$ cat config.mk
export PLATFORM = asap7
export DESIGN_NAME = gmii_egress_arbiter
export DESIGN_NICKNAME = d
export VERILOG_FILES = /design/src/rtl/gmii_egress_arbiter.sv
export SDC_FILE = /design/constraint.sdc
export NUM_CORES = 1
export LEC_CHECK = 0
export BUFFER_PORTS_ARGS = -buffer_cell BUFx2_ASAP7_75t_R
export CORE_MARGIN = 0.5
export CORE_UTILIZATION = 55
export CORNER = BC
export DETAILED_ROUTE_END_ITERATION = 10
export PLACE_DENSITY = 0.81
export SYNTH_ARGS = -nofsm -noshare
export SYNTH_HDL_FRONTEND = slang
export SYNTH_SLANG_ARGS = --single-unit
$ cat constraint.sdc
# times in ps, capacitances in fF
create_clock -name clk -period 640 [get_ports clk]
set_input_delay 192 -clock clk [delete_from_list [all_inputs] [get_ports clk]]
set_output_delay 192 -clock clk [all_outputs]
set_load 2 [all_outputs]
$ cat src/rtl/gmii_egress_arbiter.sv
// ---------------------------------------------------------------------------
// gmii_egress_arbiter
//
// Frame-granular round-robin arbiter for one switch egress port. Each ingress
// port presents a GMII stream (data/dv/err) and a destination mask that is
// sampled only on the first byte of a frame (SOF). At most one frame is
// forwarded at a time. The forwarded bytes appear on the egress GMII TX
// exactly one clock after they arrive, and are not modified. A minimum
// inter-frame gap is enforced after each frame.
//
// The block holds no frame buffer. A frame that loses arbitration, or that
// starts while the port is busy, is dropped and counted. A frame that runs
// longer than MAX_FRAME_CYC cycles is cut short: the final forwarded byte is
// marked with tx_er, and the frame is counted as truncated.
//
// Ports
//   clk        in   GMII 125 MHz clock; all logic uses the rising edge
//   rst_n      in   asynchronous active-low reset
//   in_data    in   ingress bytes; port i at [8i+7:8i]
//   in_dv      in   ingress data valid, one bit per port
//   in_err     in   ingress error, one bit per port
//   in_dest    in   destination mask of port i at [PORT_NUMBER*i +: PORT_NUMBER]
//   out_txd    out  egress GMII TXD
//   out_tx_en  out  egress GMII TX_EN
//   out_tx_er  out  egress GMII TX_ER
//   grant      out  one-hot ingress port that owns the egress, 0 when none
//   busy       out  high while a frame is passing, draining, or in the gap
//   drop_cnt   out  saturating count of dropped frames
//   trunc_cnt  out  saturating count of frames truncated by the watchdog
// ---------------------------------------------------------------------------
module gmii_egress_arbiter #(
  parameter int PORT_NUMBER   = 4,
  parameter int EGRESS_INDEX  = 0,
  parameter int IFG_CYCLES    = 12,
  parameter int MAX_FRAME_CYC = 1530,
  parameter int CNT_W         = 16
) (
  input  logic                               clk,
  input  logic                               rst_n,
  input  logic [PORT_NUMBER*8-1:0]           in_data,
  input  logic [PORT_NUMBER-1:0]             in_dv,
  input  logic [PORT_NUMBER-1:0]             in_err,
  input  logic [PORT_NUMBER*PORT_NUMBER-1:0] in_dest,
  output logic [7:0]                         out_txd,
  output logic                               out_tx_en,
  output logic                               out_tx_er,
  output logic [PORT_NUMBER-1:0]             grant,
  output logic                               busy,
  output logic [CNT_W-1:0]                   drop_cnt,
  output logic [CNT_W-1:0]                   trunc_cnt
);

  localparam int PTR_W = (PORT_NUMBER > 1) ? $clog2(PORT_NUMBER) : 1;
  localparam int FRM_W = $clog2(MAX_FRAME_CYC + 1);
  localparam int IFG_W = $clog2(IFG_CYCLES + 1);

  typedef enum logic [1:0] {
    S_IDLE  = 2'd0,
    S_PASS  = 2'd1,
    S_DRAIN = 2'd2,
    S_IFG   = 2'd3
  } state_t;

  // -------------------------------------------------------------------------
  // Helper functions
  // -------------------------------------------------------------------------
  function automatic logic [CNT_W-1:0] f_popcnt(input logic [PORT_NUMBER-1:0] v);
    logic [CNT_W-1:0] n;
    n = '0;
    for (int i = 0; i < PORT_NUMBER; i++) begin
      n = n + CNT_W'(v[i]);
    end
    return n;
  endfunction

  // Adds without wrapping: the result sticks at all-ones.
  function automatic logic [CNT_W-1:0] f_sat_add(input logic [CNT_W-1:0] a,
                                                 input logic [CNT_W-1:0] b);
    logic [CNT_W:0] s;
    s = {1'b0, a} + {1'b0, b};
    return s[CNT_W] ? {CNT_W{1'b1}} : s[CNT_W-1:0];
  endfunction

  // -------------------------------------------------------------------------
  // Registers
  // -------------------------------------------------------------------------
  state_t                   r_state;
  logic [PORT_NUMBER-1:0]   r_dv_q;
  logic [7:0]               r_txd;
  logic                     r_tx_en;
  logic                     r_tx_er;
  logic [PORT_NUMBER-1:0]   r_grant;
  logic [PTR_W-1:0]         r_rr_ptr;
  logic [FRM_W-1:0]         r_frm_cnt;
  logic [IFG_W-1:0]         r_ifg_cnt;
  logic [CNT_W-1:0]         r_drop_cnt;
  logic [CNT_W-1:0]         r_trunc_cnt;

  // -------------------------------------------------------------------------
  // Combinational signals
  // -------------------------------------------------------------------------
  logic [7:0]               w_dat [PORT_NUMBER];
  logic [PORT_NUMBER-1:0]   w_req;
  logic                     w_win_found;
  logic [PTR_W-1:0]         w_win_idx;
  logic [PTR_W-1:0]         w_cand;
  logic [PTR_W-1:0]         w_sel;
  logic [7:0]               w_sel_data;
  logic                     w_sel_dv;
  logic                     w_sel_err;
  logic [CNT_W-1:0]         w_req_cnt;
  logic [CNT_W-1:0]         w_drop_inc;
  logic [CNT_W-1:0]         w_trunc_inc;
  state_t                   w_nxt_state;
  logic [7:0]               w_nxt_txd;
  logic                     w_nxt_tx_en;
  logic                     w_nxt_tx_er;
  logic [PORT_NUMBER-1:0]   w_nxt_grant;
  logic [PTR_W-1:0]         w_nxt_rr_ptr;
  logic [FRM_W-1:0]         w_nxt_frm_cnt;
  logic [IFG_W-1:0]         w_nxt_ifg_cnt;

  // Only the EGRESS_INDEX column of each destination mask matters here.
  logic                     w_unused_dest;
  assign w_unused_dest = ^in_dest;

  // -------------------------------------------------------------------------
  // Request detection: a port requests only on the SOF cycle of a frame that
  // is addressed to this egress, and never for its own port (no hairpin).
  // -------------------------------------------------------------------------
  for (genvar g = 0; g < PORT_NUMBER; g++) begin : g_port
    assign w_dat[g] = in_data[8*g +: 8];
    if (g == EGRESS_INDEX) begin : g_hairpin
      assign w_req[g] = 1'b0;
    end else begin : g_other
      assign w_req[g] = in_dv[g] & ~r_dv_q[g] & in_dest[PORT_NUMBER*g + EGRESS_INDEX];
    end
  end

  // Round-robin search starting one past the last winner.
  always_comb begin
    w_win_found = 1'b0;
    w_win_idx   = r_rr_ptr;
    w_cand      = r_rr_ptr;
    for (int k = 1; k <= PORT_NUMBER; k++) begin
      w_cand = PTR_W'((int'(r_rr_ptr) + k) % PORT_NUMBER);
      if (!w_win_found && w_req[w_cand]) begin
        w_win_found = 1'b1;
        w_win_idx   = w_cand;
      end
    end
  end

  // The port whose stream feeds the output: the fresh winner in IDLE, else
  // the port granted last (rr_ptr always holds the latest winner).
  assign w_sel      = (r_state == S_IDLE) ? w_win_idx : r_rr_ptr;
  assign w_sel_data = w_dat[w_sel];
  assign w_sel_dv   = in_dv[w_sel];
  assign w_sel_err  = in_err[w_sel];

  // -------------------------------------------------------------------------
  // Next-state and output logic
  // -------------------------------------------------------------------------
  always_comb begin
    w_nxt_state   = r_state;
    w_nxt_txd     = 8'h00;
    w_nxt_tx_en   = 1'b0;
    w_nxt_tx_er   = 1'b0;
    w_nxt_grant   = r_grant;
    w_nxt_rr_ptr  = r_rr_ptr;
    w_nxt_frm_cnt = r_frm_cnt;
    w_nxt_ifg_cnt = r_ifg_cnt;
    w_trunc_inc   = '0;
    w_req_cnt     = f_popcnt(w_req);
    // Outside IDLE every request is a frame that cannot be carried.
    w_drop_inc    = w_req_cnt;

    case (r_state)
      S_IDLE: begin
        w_drop_inc = '0;
        if (w_win_found) begin
          // Every requester except the winner loses this round.
          w_drop_inc    = w_req_cnt - CNT_W'(1);
          w_nxt_state   = S_PASS;
          w_nxt_grant   = PORT_NUMBER'(1) << w_win_idx;
          w_nxt_rr_ptr  = w_win_idx;
          w_nxt_frm_cnt = FRM_W'(1);
          w_nxt_txd     = w_sel_data;
          w_nxt_tx_en   = 1'b1;
          w_nxt_tx_er   = w_sel_err;
        end
      end

      S_PASS: begin
        if (!w_sel_dv) begin
          w_nxt_grant   = '0;
          w_nxt_ifg_cnt = IFG_W'(1);
          w_nxt_state   = S_IFG;
        end else if (r_frm_cnt == FRM_W'(MAX_FRAME_CYC - 1)) begin
          // This byte is the MAX_FRAME_CYC-th one on the wire: send it
          // flagged as errored so the far end discards the frame.
          w_nxt_txd     = w_sel_data;
          w_nxt_tx_en   = 1'b1;
          w_nxt_tx_er   = 1'b1;
          w_trunc_inc   = CNT_W'(1);
          w_nxt_state   = S_DRAIN;
        end else begin
          w_nxt_txd     = w_sel_data;
          w_nxt_tx_en   = 1'b1;
          w_nxt_tx_er   = w_sel_err;
          w_nxt_frm_cnt = r_frm_cnt + FRM_W'(1);
        end
      end

      S_DRAIN: begin
        // Swallow the rest of the over-long frame.
        if (!w_sel_dv) begin
          w_nxt_grant   = '0;
          w_nxt_ifg_cnt = IFG_W'(1);
          w_nxt_state   = S_IFG;
        end
      end

      S_IFG: begin
        if (r_ifg_cnt == IFG_W'(IFG_CYCLES)) begin
          w_nxt_state = S_IDLE;
        end else begin
          w_nxt_ifg_cnt = r_ifg_cnt + IFG_W'(1);
        end
      end

      default: begin
        w_nxt_state = S_IDLE;
        w_nxt_grant = '0;
      end
    endcase
  end

  // -------------------------------------------------------------------------
  // State register
  // -------------------------------------------------------------------------
  always_ff @(posedge clk or negedge rst_n) begin
    if (!rst_n) begin
      r_state <= S_IDLE;
    end else begin
      r_state <= w_nxt_state;
    end
  end

  // -------------------------------------------------------------------------
  // Output, pointer and counter registers
  // -------------------------------------------------------------------------
  always_ff @(posedge clk or negedge rst_n) begin
    if (!rst_n) begin
      // dv history starts at all-ones so that a frame already in flight when
      // reset is released does not look like a fresh SOF.
      r_dv_q      <= '1;
      r_txd       <= 8'h00;
      r_tx_en     <= 1'b0;
      r_tx_er     <= 1'b0;
      r_grant     <= '0;
      r_rr_ptr    <= PTR_W'(PORT_NUMBER - 1);
      r_frm_cnt   <= '0;
      r_ifg_cnt   <= '0;
      r_drop_cnt  <= '0;
      r_trunc_cnt <= '0;
    end else begin
      r_dv_q      <= in_dv;
      r_txd       <= w_nxt_txd;
      r_tx_en     <= w_nxt_tx_en;
      r_tx_er     <= w_nxt_tx_er;
      r_grant     <= w_nxt_grant;
      r_rr_ptr    <= w_nxt_rr_ptr;
      r_frm_cnt   <= w_nxt_frm_cnt;
      r_ifg_cnt   <= w_nxt_ifg_cnt;
      r_drop_cnt  <= f_sat_add(r_drop_cnt, w_drop_inc);
      r_trunc_cnt <= f_sat_add(r_trunc_cnt, w_trunc_inc);
    end
  end

  assign out_txd   = r_txd;
  assign out_tx_en = r_tx_en;
  assign out_tx_er = r_tx_er;
  assign grant     = r_grant;
  assign busy      = (r_state != S_IDLE);
  assign drop_cnt  = r_drop_cnt;
  assign trunc_cnt = r_trunc_cnt;

endmodule

==> results of run 1 <==
==> critical path: cells and delay by family <==
family / cells / cell delay, ps
buffers and inverters: 2 / 24
AO/OA/AOI/OAI: 2 / 37
adder cells (fa/ha/maj): 2 / 104
AND/OR/NAND/NOR: 9 / 286
==> cell usage after synthesis (8+ instances only) <==
library cell   n  share of area
OA21x2        19          0.032
AND2x2        40          0.057
AND4x1         8          0.013
NAND2x1       17          0.024
OAI21x1       16          0.030
AO21x1        43          0.061
OA211x2       14          0.027
DFFASRHQNx1   68           0.42
OR4x1         12          0.020
BUFx2         16          0.019
NOR2x1        11          0.016
OR3x1         23          0.033
OR2x2         15          0.021
AND5x1        10          0.019
XNOR2x2       14          0.037
AND3x1        10          0.014
INVx1         68          0.048
==> per-layer routing <==
metal | track usage | wire length, um
M2 | 0.235 | 390
M3 | 0.233 | 608
M4 | 0.0208 | 99
M5 | 0.0409 | 52
M6 | 0 | 0
M7 | 0 | 0
==> kinds of logic (layout without fill, tap and decap cells) <==
kind of cell / after synthesis / count (layout) / synth area share
other: 1 / 68 / 0.000713
xor gates and xnor gates: 15 / 15 / 0.0392
buffers and inverters: 89 / 178 / 0.0751
adders and majority gates: 3 / 3 / 0.00879
and+or+nand+nor: 169 / 169 / 0.266
DFF: 68 / 68 / 0.420
AOI/OAI and AO/OA: 107 / 107 / 0.190
==> report_power, final <==
group	switching, mW	leakage (nW)	internal [mW]	total [mW]
clock network	0.0538	0.984	0.0443	0.0981
logic	0.204	31.1	0.187	0.391
registers	0.0541	7.79	0.200	0.254
==> registers in the layout, summed over array words and instances, names as in the netlist <==
signal	cells
r_frm_cnt	11
trunc_cnt	16
r_dv_q	3
drop_cnt	16
r_state	2
r_ifg_cnt	4
out_tx_er	1
grant	4
out_tx_en	1
r_rr_ptr	2
out_txd	8
==> final cells by class <==
cell class | instances | area (um^2) | area share
Clock buffer | 14 | 1.33 | 0.0181
Tap cell | 76 | 2.22 | 0.0303
Sequential cell | 68 | 25.8 | 0.352
Timing Repair Buffer | 94 | 6.90 | 0.0941
Tie cell | 68 | 2.97 | 0.0406
Inverter | 69 | 3.03 | 0.0414
Clock inverter | 1 | 0.0729 | 0.000995
Multi-Input combinational cell | 294 | 31.0 | 0.423
==> worst min-delay path by stage <==
stage	from	endpoint	slack (ps)	depth (start not counted)
floorplan	r_ifg_cnt[3]	r_ifg_cnt[3]	42	1
global placement	r_ifg_cnt[3]	r_ifg_cnt[3]	43	1
detailed placement	r_ifg_cnt[3]	r_ifg_cnt[3]	44	1
CTS	r_ifg_cnt[3]	r_ifg_cnt[3]	44	1
global route	r_ifg_cnt[3]	r_ifg_cnt[3]	47	1
finish	r_ifg_cnt[3]	r_ifg_cnt[3]	44	1
==> through the flow <==
stage	std cells	utilization	power [mW]	cell area [um^2]	setup WS, ps
2_1_floorplan	519	-	0.586	64.3	18.5
3_3_place_gp	669	0.668	0.640	71.9	-13.0
3_5_place_dp	669	0.668	0.648	71.9	-22.3
4_1_cts	684	0.681	0.743	73.2	24.3
5_1_grt	684	0.681	0.770	73.2	13.5
6_report	684	0.681	0.743	73.2	22.4
==> impl_metrics.csv, run 1 <==
group,metric,value,unit
sta,whs,43.9,ps
clock_network,cts_sinks,68,
layout,layout_common_cells,"BUFx2, INVx1, DFFASRHQNx1, TIEHIx1, AO21x1",
layout,diodes,0,
route,drt_first_pass_iters,4,
floorplanning,die_h,11.6,um
place,place_congestion,0.567,
setup_path,path_cells,"BUFx2 -> AND3x1 -> INVx1 -> FAx1 -> OAI21x1 -> OA21x2 -> NOR2x1 -> FAx1 -> OR4x2 -> OR3x2 -> OR3x2 -> OR4x2 -> OR3x2 -> OR3x1 -> NAND2x2",
setup_path,crit_end,"drop_cnt[7]",
logic_synthesis,ys_seq_elements,68,
route,drc,0,
sta,tightest_slew,246,ps
sta,fin_skew,4.19,ps
sta,finalSetupTns,0,ps
setup_path,r2r_slack,133,ps
logic_synthesis,yosysUniqueCellTypes,43,
clock_network,cts_setup_buffers,0,
flow_run,maxCapViolCount,0,
clock_network,ctsRootBufferMaster,"BUFx2",
place,numPortBuffers,91,
floorplanning,die_w,11.6,um
floorplanning,num_io_pins,105,
status,outcome,"complete, no violations",
setup_path,crit_type,"input pin to flip-flop",
clock_network,numCtsBuffers,9,
setup_path,critPathMaxFanout,6,
floorplanning,initial_core_util,0.571,
clock_network,cts_buffer_depth,2,
floorplanning,coreArea,107,um^2
layout,layout_commonest_cell,"BUFx2",
setup_path,r2r-start,"r_dv_q[3]",
global_routing,grt_overflow_total,0,
logic_synthesis,synthFlopType,"DFFASRHQNx1",
setup_path,critPathMaxStageDelay,72,ps
clock_network,htree_levels,3,
global_routing,grt_start_max_net_pins,69,
global_routing,grt_pass1_vias,4647,
min_path,hold_class,"flip-flop to flip-flop",
clock_network,ctsHoldBuffers,0,
sta,slew_headroom,0.232,
setup_path,cp-end-kind,"flip-flop",
floorplanning,die-area,134,um^2
layout,drive_gt1_frac,0.383,
global_routing,gr-usage-all-layers,0.108,
place,hpwlAfterDp,868,um
layout,nFillCells,562,
setup_path,slowest_stage,"FAx1",
sta,post-route-period-util,0.965,
sta,finalHoldViolCount,0,
global_routing,grt_pass1_wl,1950,um
sta,setup_viol,0,
logic_synthesis,avgSynthCellArea,0.136,um^2
clock_network,cts_resized,0,
power,p_leak,39.9,nW
logic_synthesis,netlist_instances,452,
route,wl_per_cell,1.68,um
power,power_density,10100,mW/mm^2
route,vias,4666,
sta,max_freq,1620,MHz
setup_path,startpoint_type,"input pin",
setup_path,cp_common_cell,"OR3x2",
setup_path,crit_start,"in_dv[2]",
setup_path,rr_endpoint,"drop_cnt[7]",
sta,maxSlewViolCount,0,
sta,rsz0062_at_grt,"false",
logic_synthesis,async_flop_share,1.00,
logic_synthesis,yosys_warnings,1,
clock_network,clock_latency,46,ps
sta,period_needed,618,ps
clock_network,clk_pin_slew_worst_paths,22,ps
logic_synthesis,yosysSeqAreaShare,0.420,
layout,area_growth,19.3,%
layout,nets,664,
clock_network,cts_tree,"built",
route,drt_iter0_markers,153,
setup_path,reg2reg_depth,13,
setup_path,worstPathArrival,649,ps
logic_synthesis,syn_area,61.4,um^2
setup_path,required,671,ps
power,vdd_drop_max,3870,uV
route,wl,1150,um
route,vias_per_cell,6.82,
floorplanning,std_cell_rows,38,
route,ant_nets,0,
Note: power is estimated with default switching activity, not from simulation.
==> run 2, diff against run 1 <==
ABC_AREA = 1   (was unset)
CTS_CLUSTER_SIZE = 16   (was unset)
PLACE_DENSITY = unset   (was 0.81)
PLACE_DENSITY_LB_ADDON = 0.2   (was unset)
==> impl_metrics.csv, run 2 <==
group,metric,value,unit
place,hpwlAfterDp,988,um
floorplanning,std_cell_rows,40,
logic_synthesis,yosysMostFrequentCell,"INVx1",
route,drc,0,
floorplanning,initial_core_util,0.564,
clock_network,clock_latency,47,ps
route,ant_nets,0,
place,pre_cts_slack,2.69,ps
sta,slew_headroom,0.586,
setup_path,critPathMaxFanout,11,
setup_path,path_delay_family,"simple AND/OR/NAND/NOR gates",
layout,area_growth,20.6,%
setup_path,worstPathArrival,624,ps
sta,period_needed,592,ps
min_path,hold_class,"flip-flop to flip-flop",
clock_network,clk_pin_slew_worst_paths,17,ps
power,power.switching,0.376,mW
logic_synthesis,avgSynthCellArea,0.130,um^2
route,drt_first_pass_iters,2,
route,wl_m2,427,um
setup_path,critPathMaxStageDelay,38,ps
status,outcome,"complete, no violations",
setup_path,slowest_stage,"FAx1",
route,drt_iter0_markers,107,
logic_synthesis,netlist_instances,514,
floorplanning,die_w,12.0,um
place,dp.cells,746,
place,numPortBuffers,91,
layout,diodes,0,
logic_synthesis,async_flop_share,1.00,
sta,max_freq,1690,MHz
sta,setup_ws,48.1,ps
floorplanning,die_h,12.0,um
sta,fin_skew,2.81,ps
route,wl,1230,um
layout,fin_cells,762,
logic_synthesis,yosys_warnings,1,
sta,finalSetupTns,0,ps
setup_path,crit_type,"input pin to flip-flop",
global_routing,grt_overflow_total,0,
layout,nets,737,
sta,post-route-period-util,0.925,
floorplanning,num_io_pins,105,
power,combPwrFrac,0.594,
sta,tightest_slew,133,ps
clock_network,cts_sinks,68,
layout,drive_gt1_frac,0.305,
floorplanning,coreArea,118,um^2
route,dr_wl_m4,107,um
power,power,0.824,mW
setup_path,path_buf_inv,4,
route,wl_m3,637,um
power,p_int,0.448,mW
logic_synthesis,synth_commonest_cells,"INVx1, DFFASRHQNx1, NOR2x1",
clock_network,ctsHoldBuffers,0,
layout,layout_commonest_cell,"BUFx2",
clock_network,ctsRootBufferMaster,"BUFx4",
global_routing,gr-usage-all-layers,0.107,
global_routing,grt_pass1_wl,2080,um
setup_path,cp_common_cell,"NOR2x1",
power,p_seq_frac,0.249,
setup_path,cp-end-kind,"flip-flop",
power,pwr-share-clk,0.158,
floorplanning,die-area,144,um^2
logic_synthesis,yosysUniqueCellTypes,35,
global_routing,grt_start_max_net_pins,40,
route,vias_per_cell,6.51,
layout,layout_common_cells,"BUFx2, INVx1, DFFASRHQNx1, TIEHIx1, NOR2x1",
clock_network,numCtsBuffers,9,
setup_path,required,672,ps
power,power_density,10200,mW/mm^2
sta,finalHoldViolCount,0,
route,vias,4964,
logic_synthesis,synthFlopType,"DFFASRHQNx1",
logic_synthesis,ys_seq_elements,68,
power,p_leak,41.6,nW
logic_synthesis,syn_area,66.7,um^2
setup_path,startpoint_type,"input pin",
sta,maxSlewViolCount,0,
setup_path,r2r_slack,166,ps
logic_synthesis,netlist.area_leader.share,0.386,
clock_network,htree_levels,3,
flow_run,maxCapViolCount,0,
sta,setup_viol,0,
clock_network,cts_resized,0,
global_routing,grt_pass1_vias,4911,
clock_network,cts_setup_buffers,0,
sta,rsz0062_at_grt,"false",
clock_network,cts_buffer_depth,2,
place,place_congestion,0.565,
clock_network,cts_tree,"built",
logic_synthesis,yosysSeqAreaShare,0.386,
logic_synthesis,synth_top_area_cell,"DFFASRHQNx1",
route,wl_per_cell,1.62,um
logic_synthesis,synthTopCellsByArea,"DFFASRHQNx1, NOR2x1, OA21x2, OAI21x1, INVx1",
power,vdd_drop_max,5990,uV
power,p_sw_frac,0.456,
setup_path,path_cells,"BUFx2 -> NAND2x2 -> NOR2x1 -> INVx1 -> FAx1 -> OA21x2 -> NOR2x1 -> AO21x1 -> NOR2x1 -> FAx1 -> NOR2x1 -> AND2x2 -> NAND2x1 -> NOR2x1 -> AND3x4 -> AND3x4 -> NAND2x1 -> NOR2x1 -> AND3x4 -> AND3x2 -> INVx1 -> BUFx3 -> NAND2x1",
==> run 2: power by group through the flow <==
stage | clock, mW | sequential, mW | combinational [mW]
after floorplan | 0 | 0.196 | 0.441
after global placement | 0 | 0.208 | 0.482
after detailed placement | 0 | 0.209 | 0.490
after CTS | 0.131 | 0.205 | 0.491
after global routing | 0.136 | 0.208 | 0.513
final | 0.130 | 0.205 | 0.489
==> run 2: per-stage QoR <==
stage / cell area [um^2] / hold WS [ps] / util
4_1_cts: 80.5 / 38.7 / 0.680
6_report: 80.5 / 38.6 / 0.680
5_1_grt: 80.5 / 40.0 / 0.680
2_1_floorplan: 70.2 / 36.8 / -
3_3_place_gp: 78.5 / 38.7 / 0.663
3_5_place_dp: 78.5 / 38.6 / 0.663
==> run 2: layout make-up <==
| cell class | count | area (um^2) |
|---|---|---|
| Tie cell | 68 | 2.97 |
| Tap cell | 80 | 2.33 |
| Inverter | 96 | 4.32 |
| Multi-Input combinational cell | 337 | 36.0 |
| Sequential cell | 68 | 25.8 |
| Timing Repair Buffer | 97 | 7.16 |
| Clock inverter | 4 | 0.335 |
| Clock buffer | 12 | 1.62 |
| Fill cell | 673 | 37.9 |
==> run 2: worst paths after layout <==
path | end | startpoint | cells after the start
setup / recovery | drop_cnt[1] | in_dv[2] | 23
hold / removal | grant[2] | grant[2] | 1
min in group asynchronous | trunc_cnt[3] | rst_n | 1
max in group asynchronous | r_rr_ptr[1] | rst_n | 2
hold reg to reg | grant[2] | grant[2] | 1
setup reg to reg | drop_cnt[1] | r_dv_q[2] | 22
==> run 2: worst reg2reg max path, stage by stage, from the launching register on <==
cell	delay, ps
DFFASRHQNx1	47
NAND2x2	16
NOR2x1	16
INVx1	14
FAx1	38
OA21x2	24
NOR2x1	8
AO21x1	19
NOR2x1	16
FAx1	24
NOR2x1	13
AND2x2	19
NAND2x1	11
NOR2x1	19
AND3x4	26
AND3x4	21
NAND2x1	12
NOR2x1	16
AND3x4	25
AND3x2	28
INVx1	8
BUFx3	25
NAND2x1	16
==> run 2: logic make-up (layout without fill, tap and decap cells) <==
kind of cell,count (synthesis),in the layout,synth area share
AOI/OAI and AO/OA,144,144,0.230
and+or+nand+nor,184,184,0.280
adders and majority gates,2,2,0.00612
DFF,68,68,0.386
buffers and inverters,108,209,0.0802
xor gates and xnor gates,7,7,0.0168
other,1,68,0.000655
==> run 2: routing by layer <==
metal	track usage	part of all wire	vias to the layer above
M1	-	-	1920
M2	0.232	0.35	2678
M3	0.223	0.52	287
M4	0.0261	0.087	79
M5	0.0446	0.047	0
M6	0	0	0
M7	0	0	-
